File: src/rtl/seg_scan_pkg.sv
// Shared definitions for the seven-segment scan controller.
//   state_e    : scan FSM states (IDLE / BLANK / SHOW)
//   SEG7_TABLE : hex digit -> segment pattern, bit order gfedcba, active-high
package seg_scan_pkg;

    typedef enum logic [1:0] {
        IDLE  = 2'd0,
        BLANK = 2'd1,
        SHOW  = 2'd2
    } state_e;

    localparam logic [6:0] SEG7_TABLE [16] = '{
        7'h3F, 7'h06, 7'h5B, 7'h4F, 7'h66, 7'h6D, 7'h7D, 7'h07,
        7'h7F, 7'h6F, 7'h77, 7'h7C, 7'h39, 7'h5E, 7'h79, 7'h71
    };

endpackage

File: src/rtl/seg_scan_ctrl_if.sv
// Frame-write handshake bus of the scan controller.
//   wr_valid : new frame offered (master -> slave)
//   wr_ready : shadow buffer free (slave -> master)
//   wr_data  : NUM_DIGITS hex digits, digit i at [4i+3:4i]
//   wr_dp    : one decimal point per digit
interface seg_scan_ctrl_if #(
    parameter int NUM_DIGITS = 4
);
    logic                    wr_valid;
    logic                    wr_ready;
    logic [4*NUM_DIGITS-1:0] wr_data;
    logic [NUM_DIGITS-1:0]   wr_dp;

    modport master (output wr_valid, output wr_data, output wr_dp, input  wr_ready);
    modport slave  (input  wr_valid, input  wr_data, input  wr_dp, output wr_ready);
endinterface

File: src/rtl/hex_to_seg7.sv
// Combinational hex digit to seven-segment decoder.
//   hex : 4-bit digit value
//   seg : segment pattern gfedcba, active-high
module hex_to_seg7
    import seg_scan_pkg::*;
(
    input  logic [3:0] hex,
    output logic [6:0] seg
);
    assign seg = SEG7_TABLE[hex];
endmodule

File: src/rtl/seg_scan_ctrl.sv
// Time-multiplexed seven-segment scan controller with a double-buffered frame.
//   clk, rst     : clock, synchronous active-high reset
//   enable       : 1 = scan, 0 = display off
//   wr           : frame-write handshake (slave side)
//   leds         : {dp, gfedcba} of the digit being shown, 0 while blank/idle
//   digit_sel    : one-hot active digit, 0 while blank/idle
//   frame_done   : pulse on the last SHOW cycle of the last digit
module seg_scan_ctrl
    import seg_scan_pkg::*;
#(
    parameter int NUM_DIGITS   = 4,
    parameter int DWELL_CYCLES = 100000,
    parameter int BLANK_CYCLES = 1000
) (
    input  logic                  clk,
    input  logic                  rst,
    input  logic                  enable,
    seg_scan_ctrl_if.slave        wr,
    output logic [7:0]            leds,
    output logic [NUM_DIGITS-1:0] digit_sel,
    output logic                  frame_done
);
    localparam int MAX_CYC = (DWELL_CYCLES > BLANK_CYCLES) ? DWELL_CYCLES : BLANK_CYCLES;
    localparam int CNT_W   = $clog2(MAX_CYC + 1);
    localparam int IDX_W   = (NUM_DIGITS > 1) ? $clog2(NUM_DIGITS) : 1;

    localparam logic [CNT_W-1:0] DWELL_LOAD = CNT_W'(DWELL_CYCLES - 1);
    localparam logic [CNT_W-1:0] BLANK_LOAD = CNT_W'((BLANK_CYCLES > 0) ? BLANK_CYCLES - 1 : 0);
    localparam logic [IDX_W-1:0] LAST_IDX   = IDX_W'(NUM_DIGITS - 1);

    // Each digit starts with a blank phase unless blanking is disabled.
    localparam state_e           FIRST_STATE = (BLANK_CYCLES > 0) ? BLANK : SHOW;
    localparam logic [CNT_W-1:0] FIRST_LOAD  = (BLANK_CYCLES > 0) ? BLANK_LOAD : DWELL_LOAD;

    state_e                     state_q, state_d;
    logic [IDX_W-1:0]           idx_q, idx_d;
    logic [CNT_W-1:0]           cnt_q, cnt_d;
    logic [NUM_DIGITS-1:0][3:0] shadow_q, shadow_d, active_q, active_d;
    logic [NUM_DIGITS-1:0]      shadow_dp_q, shadow_dp_d, active_dp_q, active_dp_d;
    logic                       pending_q, pending_d;
    logic                       wr_ready_q, wr_ready_d;
    logic [7:0]                 leds_q, leds_d;
    logic [NUM_DIGITS-1:0]      digit_sel_q, digit_sel_d;
    logic                       frame_done_q, frame_done_d;
    logic                       promote;
    logic [6:0]                 seg;

    // Decoded from the next-cycle buffer/index so the registered leds line up with state.
    hex_to_seg7 u_hex_to_seg7 (
        .hex (active_d[idx_d]),
        .seg (seg)
    );

    // NOTE: every always_comb output gets a default first so no path can infer a latch.
    always_comb begin
        state_d      = state_q;
        idx_d        = idx_q;
        cnt_d        = cnt_q;
        shadow_d     = shadow_q;
        shadow_dp_d  = shadow_dp_q;
        active_d     = active_q;
        active_dp_d  = active_dp_q;
        pending_d    = pending_q;
        leds_d       = 8'h00;
        digit_sel_d  = '0;
        frame_done_d = 1'b0;

        // Promotion and acceptance never overlap: wr_ready is low while pending.
        promote = pending_q && (state_q == IDLE || frame_done_q);
        if (promote) begin
            active_d    = shadow_q;
            active_dp_d = shadow_dp_q;
            pending_d   = 1'b0;
        end else if (wr.wr_valid && wr_ready_q) begin
            shadow_d    = wr.wr_data;
            shadow_dp_d = wr.wr_dp;
            pending_d   = 1'b1;
        end

        if (!enable) begin
            state_d = IDLE;
            idx_d   = '0;
            cnt_d   = '0;
        end else begin
            case (state_q)
                IDLE: begin
                    state_d = FIRST_STATE;
                    idx_d   = '0;
                    cnt_d   = FIRST_LOAD;
                end
                BLANK: begin
                    if (cnt_q == '0) begin
                        state_d = SHOW;
                        cnt_d   = DWELL_LOAD;
                    end else begin
                        cnt_d = cnt_q - 1'b1;
                    end
                end
                SHOW: begin
                    if (cnt_q == '0) begin
                        state_d = FIRST_STATE;
                        cnt_d   = FIRST_LOAD;
                        idx_d   = (idx_q == LAST_IDX) ? '0 : idx_q + 1'b1;
                    end else begin
                        cnt_d = cnt_q - 1'b1;
                    end
                end
                default: begin
                    state_d = IDLE;
                    idx_d   = '0;
                    cnt_d   = '0;
                end
            endcase
        end

        if (state_d == SHOW) begin
            leds_d       = {active_dp_d[idx_d], seg};
            digit_sel_d  = NUM_DIGITS'(1) << idx_d;
            frame_done_d = (idx_d == LAST_IDX) && (cnt_d == '0);
        end

        wr_ready_d = ~pending_d;
    end

    // NOTE: state is updated with non-blocking assignments so all flops sample the same pre-edge values.
    // NOTE: the frame buffers are cleared by reset because a reset display must show all zeros.
    always_ff @(posedge clk) begin
        if (rst) begin
            state_q      <= IDLE;
            idx_q        <= '0;
            cnt_q        <= '0;
            shadow_q     <= '0;
            shadow_dp_q  <= '0;
            active_q     <= '0;
            active_dp_q  <= '0;
            pending_q    <= 1'b0;
            wr_ready_q   <= 1'b0;
            leds_q       <= 8'h00;
            digit_sel_q  <= '0;
            frame_done_q <= 1'b0;
        end else begin
            state_q      <= state_d;
            idx_q        <= idx_d;
            cnt_q        <= cnt_d;
            shadow_q     <= shadow_d;
            shadow_dp_q  <= shadow_dp_d;
            active_q     <= active_d;
            active_dp_q  <= active_dp_d;
            pending_q    <= pending_d;
            wr_ready_q   <= wr_ready_d;
            leds_q       <= leds_d;
            digit_sel_q  <= digit_sel_d;
            frame_done_q <= frame_done_d;
        end
    end

    assign wr.wr_ready = wr_ready_q;
    assign leds        = leds_q;
    assign digit_sel   = digit_sel_q;
    assign frame_done  = frame_done_q;

endmodule

File: src/flat_wrapper.sv
// flat-port wrapper written by rule: the top's interface ports become plain ports
module seg_scan_ctrl_flat import seg_scan_pkg::*;
#(
    parameter int NUM_DIGITS   = 4,
    parameter int DWELL_CYCLES = 100000,
    parameter int BLANK_CYCLES = 1000
)
  (clk, rst, enable, leds, digit_sel, frame_done, wr_wr_valid, wr_wr_data, wr_wr_dp, wr_wr_ready);
  seg_scan_ctrl_if #(.NUM_DIGITS(NUM_DIGITS)) wr_i ();
  input  logic clk;
  input  logic rst;
  input  logic enable;
  output logic [7:0] leds;
  output logic [NUM_DIGITS-1:0] digit_sel;
  output logic frame_done;
  input wire logic [$bits(wr_i.wr_valid)-1:0] wr_wr_valid;
  input wire logic [$bits(wr_i.wr_data)-1:0] wr_wr_data;
  input wire logic [$bits(wr_i.wr_dp)-1:0] wr_wr_dp;
  output wire logic [$bits(wr_i.wr_ready)-1:0] wr_wr_ready;
  assign wr_i.wr_valid = wr_wr_valid;
  assign wr_i.wr_data = wr_wr_data;
  assign wr_i.wr_dp = wr_wr_dp;
  assign wr_wr_ready = wr_i.wr_ready;
  seg_scan_ctrl #(.NUM_DIGITS(NUM_DIGITS), .DWELL_CYCLES(DWELL_CYCLES), .BLANK_CYCLES(BLANK_CYCLES)) u_core (.clk(clk), .rst(rst), .enable(enable), .wr(wr_i), .leds(leds), .digit_sel(digit_sel), .frame_done(frame_done));
endmodule
File: config.mk
export PLATFORM = asap7
export DESIGN_NAME = seg_scan_ctrl_flat
export DESIGN_NICKNAME = d
export VERILOG_FILES = /design/src/rtl/seg_scan_pkg.sv /design/src/rtl/seg_scan_ctrl_if.sv /design/src/rtl/hex_to_seg7.sv /design/src/rtl/seg_scan_ctrl.sv /design/src/flat_wrapper.sv
export SDC_FILE = /design/constraint.sdc
export NUM_CORES = 1
export LEC_CHECK = 0
export ABC_AREA = 1
export BUFFER_PORTS_ARGS = -buffer_cell BUFx4_ASAP7_75t_R
export CORE_ASPECT_RATIO = 1.75
export CORE_MARGIN = 1.2
export CORE_UTILIZATION = 60
export CORNER = BC
export CTS_CLUSTER_SIZE = 28
export DETAILED_ROUTE_END_ITERATION = 7
export PLACE_DENSITY = 0.87
export SYNTH_ARGS = -nofsm -noshare
export SYNTH_HDL_FRONTEND = slang
export SYNTH_SLANG_ARGS = --single-unit
File: constraint.sdc
# times in ps, capacitances in fF
create_clock -name clk -period 320 [get_ports clk]
set_input_delay 64 -clock clk [delete_from_list [all_inputs] [get_ports clk]]
set_output_delay 64 -clock clk [all_outputs]
set_load 2 [all_outputs]
=== Word-level counts from Yosys, hierarchy flattened ===
Memory sizes are Yosys's and may differ from the RTL's. A register that Yosys moved wholly into a read port is not among the register bits.
Cells that the tools add are included.

* Memories: 1
* Output and inout port bits: 14
* Logic and storage cells: 64
* Bits in read-only memories: 112
* Register bits after elaboration: 76
* Input port bits: 24

* Bitwise operators: 4
* $lt $le $gt $ge: 2
* Equality and inequality tests: 5
* Multiplexer cells: 22
* Shifts and indexed selects: 1
* $add $sub $neg: 2
* Reductions and logical operators: 9

{| class="wikitable"
|+ Memories
! memory !! depth !! width !! rd ports !! clocked after Yosys merged registers in !! wr ports !! RTL line !! RTL
|-
| (name not given) || 16 || 7 || 1 || 1 || 0 || hex_to_seg7.sv:10 || <nowiki>assign seg = SEG7_TABLE[hex];</nowiki>
|}

{| class="wikitable"
|+ Operators with widths
! operator !! count
|-
| two-way mux 17 bit || 3
|-
| one-hot mux 17 bit (3 select lines) || 1
|-
| logical NOT 17 bit || 2
|-
| subtractor 17 x 1 -> 17 bit, second input constant || 1
|-
| two-way mux 16 bit || 1
|-
| two-way mux 7 bit || 2
|-
| two-way mux 2 bit || 6
|-
| binary-select mux 4 bit (select 2 bit) || 1
|-
| equality test 2 bit, second input constant || 4
|-
| two-way mux 4 bit || 2
|-
| one-hot mux 2 bit (3 select lines) || 1
|-
| greater-or-equal comparator 5 bit, second input constant || 1
|-
| inverter 4 -> 5 bit || 1
|-
| one-hot mux 2 bit (2 select lines) || 1
|-
| left shift 1 x 2 -> 4 bit, first input constant || 1
|-
| logical AND 1 bit || 3
|-
| < comparator 2 x 3 -> 1 bit, second input constant || 1
|-
| two-way mux 1 bit || 3
|-
| inverter 1 bit || 3
|-
| adder 2 x 1 -> 2 bit, second input constant || 1
|-
| binary-select mux 1 bit (select 2 bit) || 1
|-
| equality test 2 x 1 -> 1 bit, second input constant || 1
|-
| logical NOT 2 bit || 1
|-
| AND reduction 2 bit || 1
|-
| other kinds (2) || 2
|}

=== Longest topological paths before layout ===
Gate-level depths: netlist of run 1.

* Depth in word-level cells: 11
* Depth in mapped cells: 17
* Mapped depth without buffers: 15

=== Cells and area by module ===
A second synthesis of run 1 with hierarchy kept.

* Cell total of the unflattened synthesis: 459
* Area total of the unflattened synthesis: 58.889 µm²

{| class="wikitable"
|+ By module, submodules not included
! module !! cells an instance !! seq. area each (µm²) !! times used !! area an instance (µm²)
|-
| seg_scan_ctrl || 419 || 22.162 || 1 || 54.704
|-
| hex_to_seg7 || 40 || 0.000 || 1 || 4.184
|}

=== Worst setup path after synthesis of run 1 ===
Ideal clock, no wire load.

* Kind: reg-to-reg
* Start point: register u_core.cnt_q[0]
* End point: register u_core.leds_q[3], in the netlist u_core.leds[3]
* Data required time: 304.7 ps
* Period minus slack after synthesis: 295.5 ps
* Arrival time: 280.1 ps
* Buffers on the path: 1
* Path slack: 24.5 ps
* Setup time: 15.3 ps
* Stages on the path, launching flop included: 17
* Cell sequence: DFFHQNx1 -> NAND2x2 -> NOR2x2 -> NAND2x2 -> NOR2x2 -> NAND2x2 -> AOI21x1 -> OAI21x1 -> BUFx6f -> NOR2x1 -> OAI21x1 -> NAND2x2 -> NAND2x2 -> INVx4 -> NAND2x2 -> AOI21x1 -> NOR2x2

* Longest elaborated chain between the ends: 7
* Elaborated cells between the ends (all ways): 14
* Classes of those cells: eq/ne (1); mux (9); bitwise (2); reduce/logical (2)

{| class="wikitable"
|+ Ends and longest elaborated chain
! item !! RTL line !! RTL
|-
| from (decl) || seg_scan_ctrl.sv:37 || <nowiki>logic [CNT_W-1:0] cnt_q, cnt_d;</nowiki>
|-
| from (signal assigned) || seg_scan_ctrl.sv:144 || <nowiki>cnt_q <= cnt_d;</nowiki>
|-
| logical NOT 17 bit (*) || seg_scan_ctrl.sv:92, seg_scan_ctrl.sv:100 ||
|-
| two-way mux 2 bit, on equally long branches || seg_scan_ctrl.sv:100, seg_scan_ctrl.sv:92 ||
|-
| one-hot mux 2 bit (2 select lines) / one-hot mux 2 bit (3 select lines) (equally long branches) || seg_scan_ctrl.sv:85 || <nowiki>case (state_q)</nowiki>
|-
| two-way mux 2 bit || seg_scan_ctrl.sv:80 || <nowiki>if (!enable) begin</nowiki>
|-
| binary-select mux 4 bit (select 2 bit) / equality test 2 bit (equally long branches) || seg_scan_ctrl.sv:50, seg_scan_ctrl.sv:116 ||
|-
| two-way mux 4 bit (not written as such) / inverter 1 bit (equally long branches) || n/a ||
|-
| inverter 4 -> 5 bit (not written as such) / OR reduction 2 bit (equally long branches) || n/a ||
|-
| to (decl) || seg_scan_ctrl.sv:42 || <nowiki>logic [7:0] leds_q, leds_d;</nowiki>
|}

Mark *: on every way between the ends. The rest lies on a longest branch, timed or not. The select of a mux whose other input is x is not followed.
A chain may end at the register's enable or synchronous reset.

=== Worst setup path after layout of run 1 ===
* Start point: register u_core.cnt_q[0]
* End point: register u_core.leds_q[4], in the netlist u_core.leds[4]

The elaborated chain is that of the path after synthesis.

==> metrics, run 1 <==
most common cell in the netlist DFFHQNx1; # nets final 540; clock skew 3.089 ps; post-synthesis cell type count 28; Tightest Pin Transition 121.6 ps; period utilisation layout 96.65%; required time of the worst setup path 359 ps; FF+latch count, synth 76; Synth Cell Area 57.88 um2; DIE WIDTH 9.824 um; die area 151.2 um2; largest net degree at the start of global routing 39; Remaining DRCs 0; Seq/Total Area, Yosys 38.29%; Final min period 309.3 ps; Post-Syn Area per Cell 0.1245 um2; hold_buf cts 0; Final Core Density 71.45%; DP Cell Count 591; Row Count 47; vias in the first global route 3676; io pins 38; unrepaired setup endpoints after global routing false; async set or reset register ratio after synthesis 0%; PwrDens 12400 nW/um2; clock latency on the worst-skew pair 47 ps; Synth Flop Type DFFHQNx1; share of layout cells above drive strength 1 35.58%; Final Wtd Congestion 0.5772; detailed-placement wirelength estimate 758.5 um; Num CTS Buffers 9; DR vias 3681; CTS tree built; layout filler cell count 489; Worst Slack Setup Final 10.71 ps; Initial Utilization 62.11%; cell leakage power 0.04342 uW; placed standard-cell area 64.04 um2; CTS Buffer Depth 2; grt total ovfl 0; Max-slew headroom 62.00%; fin. max-slew vios 0; Die Span Y 15.39 um; Post-Syn Nets 489; Worst Path Class, Setup reg -> reg; drt pass-1 iters 4; Detail Route Antenna Nets 0; Clock Pin Slew Worst Setup and Hold Paths 17 ps; worst-path maximum fanout 10; Crit. End Element flip-flop; Synth top area share 38.29%; Final Hold Fails 0; cell taking the most area after synthesis DFFHQNx1; global-route wire length before repair 1590 um; final setup vio count 0; post-layout instance area 66.59 um2; CP arrival 348 ps; MaxCap Viol Count 0; Synth Instances 465; IO buf count 37; CTS sink cnt 76; # H-tree levels 3; n_diodes 0; total negative setup slack 0 ps; Area growth syn-to-layout 15.04%; Routed WL 920 um; core area 93.20 um2; type of origin of the critical path flip-flop; f_max 3233 MHz; Yosys warnings 1; average wire per standard cell 1.498 um; largest cells by area after synthesis DFFHQNx1, NOR2x1, NAND2x1, AOI21x1, OAI21x1; vias per inst 5.995; CTS Root Cell BUFx4; Synth top cells by count DFFHQNx1, NOR2x1, INVx1; Max VDD drop 2648 uV; Tot GR Track Use 7.941%; initial DRC count 27; status completed; Place WS 7.000 ps; Hold Path Class in -> reg; post-route insts no fill 614
-- final cells by class --
| cell class | count | area (um2) | area share, % |
|---|---|---|---|
| Multi-Input combinational cell | 311 | 31.41 | 47.16 |
| Sequential cell | 76 | 22.16 | 33.28 |
| Timing Repair Buffer | 58 | 5.672 | 8.518 |
| Inverter | 60 | 2.814 | 4.226 |
| Tap cell | 94 | 2.741 | 4.116 |
| Clock buffer | 13 | 1.618 | 2.430 |
| Clock inverter | 2 | 0.1750 | 0.2628 |
-- power by group --
part	switching [uW]	internal [uW]	leakage [uW]
Sequential	11.2	384	0.0124
Combinational	98.1	79.9	0.0295
Clock	124	128	0.00145
Total	233	592	0.0434
-- layout by cell type, fill, tap and decap left out, drive strengths merged --
master,n
OAI21,23
OR4,1
BUF,71
AOI21,23
XNOR2,3
DFFHQN,76
NOR3,1
XOR2,2
OA211,19
NAND2,61
OA21,25
NOR2,79
NAND3,4
AO21,18
AND3,10
AND4,4
OR2,12
AND2,26
INV,62
-- timing repair --
action,4_1_cts,5_1_grt
setup buffers,0,8
setup endpoints to repair,0,5
resized for setup,0,0
-- metal layers --
layer / GRT usage (%) / wire length (um) / up-vias
M7: 0 / 0 / -
M6: 0 / 0 / 0
M5: 2.811 / 29 / 0
M4: 2.509 / 45 / 35
M3: 18.95 / 543 / 110
M2: 13.71 / 302 / 1964
M1: - / - / 1572
-- sequential cells by signal, indices dropped and copies added, names as in the netlist --
register            flops
u_core.cnt_q           17
u_core.active_q        16
u_core.shadow_q        16
u_core.leds             8
u_core.active_dp_q      4
u_core.digit_sel        4
u_core.shadow_dp_q      4
u_core.idx_q            2
u_core.state_q          2
u_core.frame_done       1
u_core.pending_q        1
u_core.wr.wr_ready      1
-- final timing paths --
path / from / to / slack (ps) / cells past startpoint
worst min-delay path: wr_wr_data[9] / u_core.shadow_q[9]$_SDFFE_PP0P_ / 36 / 2
worst max-delay path: u_core.cnt_q[0]$_SDFF_PP0_ / u_core.leds[4]$_SDFF_PP0_ / 11 / 13
worst max register to register: u_core.cnt_q[0]$_SDFF_PP0_ / u_core.leds[4]$_SDFF_PP0_ / 11 / 13
worst min register to register: u_core.active_q[5]$_SDFF_PP0_ / u_core.active_q[5]$_SDFF_PP0_ / 47 / 2
-- cells by family (layout without fill, tap and decap cells) --
kind of cell	after synthesis	count (layout)	share of synthesized area (%)
AND/OR/NAND/NOR	198	198	32.62
AO/OA/AOI/OAI	108	108	20.25
buffers and inverters	78	133	7.456
flip-flops	76	76	38.29
XOR/XNOR	5	5	1.385
-- metrics by stage --
step                total power [uW]  hold slack, ps
floorplan                      554.4           43.49
global placement               579.5           45.86
detailed placement             581.8           46.39
CTS                            824.1           34.44
global route                   846.6           33.07
finish                         825.5           35.99
-- critical path, cell delays in order, from the launching register on --
cell      delay [ps]
DFFHQNx1          49
NAND2x2           19
NOR2x2            17
NAND2x2           21
NOR3x2            26
NAND3x1           20
NAND2x1           15
NAND2x2           26
OAI21x1           18
NAND2x2           24
INVx3             13
NAND2x1           13
AND2x2            16
OA21x2            15
No activity file was read; power rests on OpenSTA's default activity.
==> run 2: changes to the inputs <==
--- a/config.mk
+++ b/config.mk
@@ -7,13 +7,16 @@
 export LEC_CHECK = 0
 export ABC_AREA = 1
 export BUFFER_PORTS_ARGS = -buffer_cell BUFx4_ASAP7_75t_R
+export CELL_PAD_IN_SITES_DETAIL_PLACEMENT = 2
+export CELL_PAD_IN_SITES_GLOBAL_PLACEMENT = 2
 export CORE_ASPECT_RATIO = 1.75
 export CORE_MARGIN = 1.2
-export CORE_UTILIZATION = 60
+export CORE_UTILIZATION = 39
 export CORNER = BC
+export CTS_CLUSTER_DIAMETER = 15
 export CTS_CLUSTER_SIZE = 28
 export DETAILED_ROUTE_END_ITERATION = 7
-export PLACE_DENSITY = 0.87
+export PLACE_DENSITY = 0.86
 export SYNTH_ARGS = -nofsm -noshare
 export SYNTH_HDL_FRONTEND = slang
 export SYNTH_SLANG_ARGS = --single-unit
==> run 2 against run 1 <==
Compared with the run above: cell count grew 3.3%; maximum frequency rose by 3.0%; global-route usage fell by 1.1 points; setup slack improved by 8.9 ps; critical path depth is 3 higher; first-iteration DRC count is 110% higher; routed wire length rose by 25%; count of clock-buffer cells in the layout is the same; design area up 1.1%.
==> metrics, run 2 (same netlist as run 1, synthesis figures left out) <==
vias in the first global route 4001; core area 145.4 um2; Max-slew headroom 57.89%; clock skew 3.348 ps; Final Wtd Congestion 0.5539; cell leakage power 0.04321 uW; Power, Total 881.3 uW; largest net degree at the start of global routing 30; Final min period 300.4 ps; Tot GR Track Use 6.866%; Final Core Density 46.31%; Worst Path Class, Setup reg -> reg; DIE WIDTH 11.61 um; WL M2 394 um; post-CTS setup-driven buffer insertion count 0; CTS tree built; clock latency on the worst-skew pair 48 ps; P_sw 249.2 uW; drt pass-1 iters 2; most common cell after layout, fill and taps aside DFFHQNx1; Max VDD drop 3315 uV; status completed; DR vias 3700; Row Count 59; Flop pwr share 44.8%; # H-tree levels 3; max reg flops 17; Detail Route Antenna Nets 0; MaxCap Viol Count 0; Hold Path Class in -> reg; die area 215.0 um2; slowest stage delay, CP 49 ps; CP most frequent cell NAND2x2; Post-CTS Resized 0; Num CTS Buffers 9; crit path launch u_core.cnt_q[2]$_SDFF_PP0_; vias per inst 5.836; Final Hold Fails 0; Sw Ratio 28.28%; f_max 3329 MHz; type of origin of the critical path flip-flop; fin. max-slew vios 0; Routed WL 1150 um; share of layout cells above drive strength 1 35.08%; CTS Buffer Depth 2; Crit. End Element flip-flop; PwrDens 13090 nW/um2; CTS sink cnt 76; hold_buf cts 0; n_diodes 0; detailed-placement wirelength estimate 914.7 um; initial DRC count 57; most frequent cells in the layout DFFHQNx1, NOR2x1, INVx1; Initial Utilization 39.82%; worst-path maximum fanout 7; final setup vio count 0; Tightest Pin Transition 134.7 ps; unrepaired setup endpoints after global routing false; Largest regs u_core.cnt_q x17, u_core.active_q x16, u_core.shadow_q x16; RR Startpoint u_core.cnt_q[2]$_SDFF_PP0_; IO buf count 37; crit-path cells NAND2x1 -> NOR2x2 -> NAND2x2 -> NOR2x2 -> NAND2x2 -> OAI21x1 -> AOI21x1 -> BUFx6f -> NOR2x2 -> OAI21x1 -> NAND2x2 -> NAND2x2 -> INVx4 -> NAND2x2 -> AOI21x1 -> NOR2x2; io pins 38; # nets final 535; required time of the worst setup path 360 ps; grt total ovfl 0; Remaining DRCs 0; Biggest register u_core.cnt_q; Pint 632.1 uW; Area growth syn-to-layout 16.32%; Clock Pin Slew Worst Setup and Hold Paths 20 ps; period utilisation layout 93.87%; Comb power frac 20.2%; total negative setup slack 0 ps; Clock power frac 35.0%; Slowest-stage cell, CP DFFHQNx1; CP arrival 340 ps; Routed M4 length 34 um; global-route wire length before repair 1911 um; CTS Root Cell BUFx4; average wire per standard cell 1.814 um; Die Span Y 18.52 um; Hold Crit Start wr_wr_data[5]; M3 wire length 681 um; layout filler cell count 956
## run 2: changes by cell type in the layout (fill, tap and decap cells not counted)
cell	before	now
BUFx12	2	0
BUFx3	20	15
INVx3	3	4
BUFx24	0	2
## run 2: critical path, delay by kind of cell, from the launching register on
kind                   cells  cell delay [ps]
buffers and inverters      2               31
and+or+nand+nor           10              141
DFF                        1               49
AOI/OAI and AO/OA          4               64
## run 2: power groups by stage
stage	logic, uW	clock network [uW]	registers (uW)
global placement	176	0	408
finish	178	308	395
floorplan	147	0	407
CTS	180	312	395
detailed placement	179	0	409
global route	188	323	395
## run 2: worst paths after layout
kind,to,slack (ps),cells past startpoint
worst max-delay path,u_core.leds[3]$_SDFF_PP0_,20,16
worst min-delay path,u_core.shadow_q[5]$_SDFFE_PP0P_,35,2
worst max register to register,u_core.leds[3]$_SDFF_PP0_,20,16
worst min register to register,u_core.active_q[9]$_SDFF_PP0_,46,2
## run 2: layout make-up
type	instances	area, um2	share of cell area, %
Inverter	60	2.814	4.179
Tap cell	118	3.441	5.110
Sequential cell	76	22.16	32.91
Multi-Input combinational cell	311	31.41	46.64
Timing Repair Buffer	53	5.234	7.774
Clock buffer	13	2.027	3.010
Clock inverter	3	0.2479	0.3681
## run 2: metrics by stage
stage	cell area [um2]	setup WS, ps	hold slack [ps]	instances
2_1_floorplan	57.88	24.54	43.49	465
3_3_place_gp	65.06	22.74	45.96	618
3_5_place_dp	65.06	16.37	46.28	618
4_1_cts	67.33	18.32	33.97	634
5_1_grt	67.33	5.084	32.15	634
6_report	67.33	19.62	35.41	634
## run 2: per-layer routing
metal  share of wire, %  track usage [%]  vias up
M7                    0                0        -
M4                  3.0            1.629       38
M6                    0                0        0
M2                   34            11.96     2019
M3                   59            16.95       80
M1                    -                -     1563
M5                  3.4            2.260        0
==> run 3: changes to the inputs <==
--- a/config.mk
+++ b/config.mk
@@ -6,16 +6,16 @@
 export NUM_CORES = 1
 export LEC_CHECK = 0
 export ABC_AREA = 1
-export BUFFER_PORTS_ARGS = -buffer_cell BUFx4_ASAP7_75t_R
 export CELL_PAD_IN_SITES_DETAIL_PLACEMENT = 2
 export CELL_PAD_IN_SITES_GLOBAL_PLACEMENT = 2
 export CORE_ASPECT_RATIO = 1.75
 export CORE_MARGIN = 1.2
-export CORE_UTILIZATION = 39
+export CORE_UTILIZATION = 41
 export CORNER = BC
 export CTS_CLUSTER_DIAMETER = 15
 export CTS_CLUSTER_SIZE = 28
 export DETAILED_ROUTE_END_ITERATION = 7
+export DONT_BUFFER_PORTS = 1
 export PLACE_DENSITY = 0.86
 export SYNTH_ARGS = -nofsm -noshare
 export SYNTH_HDL_FRONTEND = slang
==> constraint.sdc (replaced) <==
# times in ps, capacitances in fF
create_clock -name clk -period 320 [get_ports clk]
set_input_delay 64 -clock clk [delete_from_list [all_inputs] [get_ports clk]]
set_output_delay 64 -clock clk [all_outputs]
set_load 0.5 [all_outputs]
==> run 3 against run 2 <==
Compared with the run above: hold slack lost 24 ps; clock power grew 1%; die area shrank 4.1%; global-route usage grew 0.057 points; utilization grew 0.13 points.
==> metrics, run 3 (same netlist as run 1, synthesis figures left out) <==
Crit. End Element flip-flop; Clock Pin Slew Worst Setup and Hold Paths 18 ps; drt pass-1 iters 2; PwrDens 13630 nW/um2; Final Hold Fails 0; Routed WL 1147 um; CTS tree built; global-route wire length before repair 1812 um; period utilisation layout 95.77%; max reg flops 17; post-CTS setup-driven buffer insertion count 0; required time of the worst setup path 359 ps; Tightest Pin Transition 131.9 ps; n_diodes 0; f_max 3263 MHz; final setup vio count 0; vias per inst 5.926; largest net degree at the start of global routing 32; Biggest register u_core.cnt_q; clock latency on the worst-skew pair 47 ps; unrepaired setup endpoints after global routing false; Num CTS Buffers 9; placed standard-cell area 60.73 um2; CTS sink cnt 76; # nets final 500; worst-path maximum fanout 10; Max-slew headroom 58.77%; Die Span Y 18.12 um; type of origin of the critical path flip-flop; share of layout cells above drive strength 1 30.21%; io pins 38; Remaining DRCs 0; most frequent cells in the layout DFFHQNx1, NOR2x1, INVx1; Max VDD drop 2645 uV; clock skew 3.241 ps; MaxCap Viol Count 0; post-layout instance area 63.69 um2; total negative setup slack 0 ps; CTS Buffer Depth 2; IO buf count 0; die area 206.2 um2; core area 137.1 um2; Worst Path Class, Setup reg -> reg; # H-tree levels 3; Largest regs u_core.cnt_q x17, u_core.active_q x16, u_core.shadow_q x16; detailed-placement wirelength estimate 885 um; status completed; DR vias 3520; CP arrival 346 ps; fin. max-slew vios 0; Post-CTS Resized 0; average wire per standard cell 1.931 um; Final min period 306.5 ps; vias in the first global route 3772; grt total ovfl 0; hold_buf cts 0; cell leakage power 0.04065 uW; Final Wtd Congestion 0.5497; Initial Utilization 42.21%; Tot GR Track Use 6.923%; Row Count 57; Detail Route Antenna Nets 0; Hold Path Class in -> reg; most common cell after layout, fill and taps aside DFFHQNx1; CTS Root Cell BUFx4; initial DRC count 49; DIE WIDTH 11.38 um; Area growth syn-to-layout 10.02%
run 3: through the flow:
step                      utilization, %  hold slack (ps)  setup WS, ps  std cells  total power, uW
after floorplan                        -            43.49         24.54        465            553.3
after detailed placement           44.29            46.29         10.12        572            566.0
after global routing               46.44            9.394         1.380        594            889.6
final                              46.44            11.49         13.53        594            868.1
after CTS                          45.95            11.90         8.588        587            869.1
after global placement             44.29            45.91         12.14        572            562.6
run 3: per-layer routing:
layer,track usage [%],vias to the layer above,wire length (um)
M1,-,1493,-
M2,11.98,1931,391
M3,16.97,69,683
M4,1.924,27,41
M5,2.075,0,31
M6,0,0,0
M7,0,-,0
run 3: cell type report:
cell class,count,area (um2)
Sequential cell,76,22.16
Timing Repair Buffer,18,1.691
Fill cell,870,73.44
Clock buffer,14,2.216
Clock inverter,1,0.07290
Inverter,60,2.814
Multi-Input combinational cell,311,31.41
Tap cell,114,3.324
run 3: critical path: stages (launching register included):
cell and delay (ps):
DFFHQNx1 47, NAND2x1 20, NOR2x1 16, NAND2x1 26, NOR3x2 22, NAND3x1 19, NAND2x1 16, NAND2x2 26
OAI21x1 18, NAND2x2 24, INVx3 13, NAND2x1 15, AND2x2 17, OA21x2 15
run 3: worst paths after layout:
kind                               start                            end  slack [ps]  cells after the start
max           u_core.cnt_q[9]$_SDFF_PP0_      u_core.leds[4]$_SDFF_PP0_          14                     13
min                                  rst  u_core.wr.wr_ready$_SDFF_PP0_          11                      1
max reg2reg   u_core.cnt_q[9]$_SDFF_PP0_      u_core.leds[4]$_SDFF_PP0_          14                     13
min reg2reg  u_core.pending_q$_SDFF_PP0_  u_core.wr.wr_ready$_SDFF_PP0_          47                      2
run 3: where the power goes:
part	internal [uW]	total [uW]	switching, uW
clock network	184	312	129
registers	384	395	11.6
logic	66.5	160	93.8
total	634	868	234
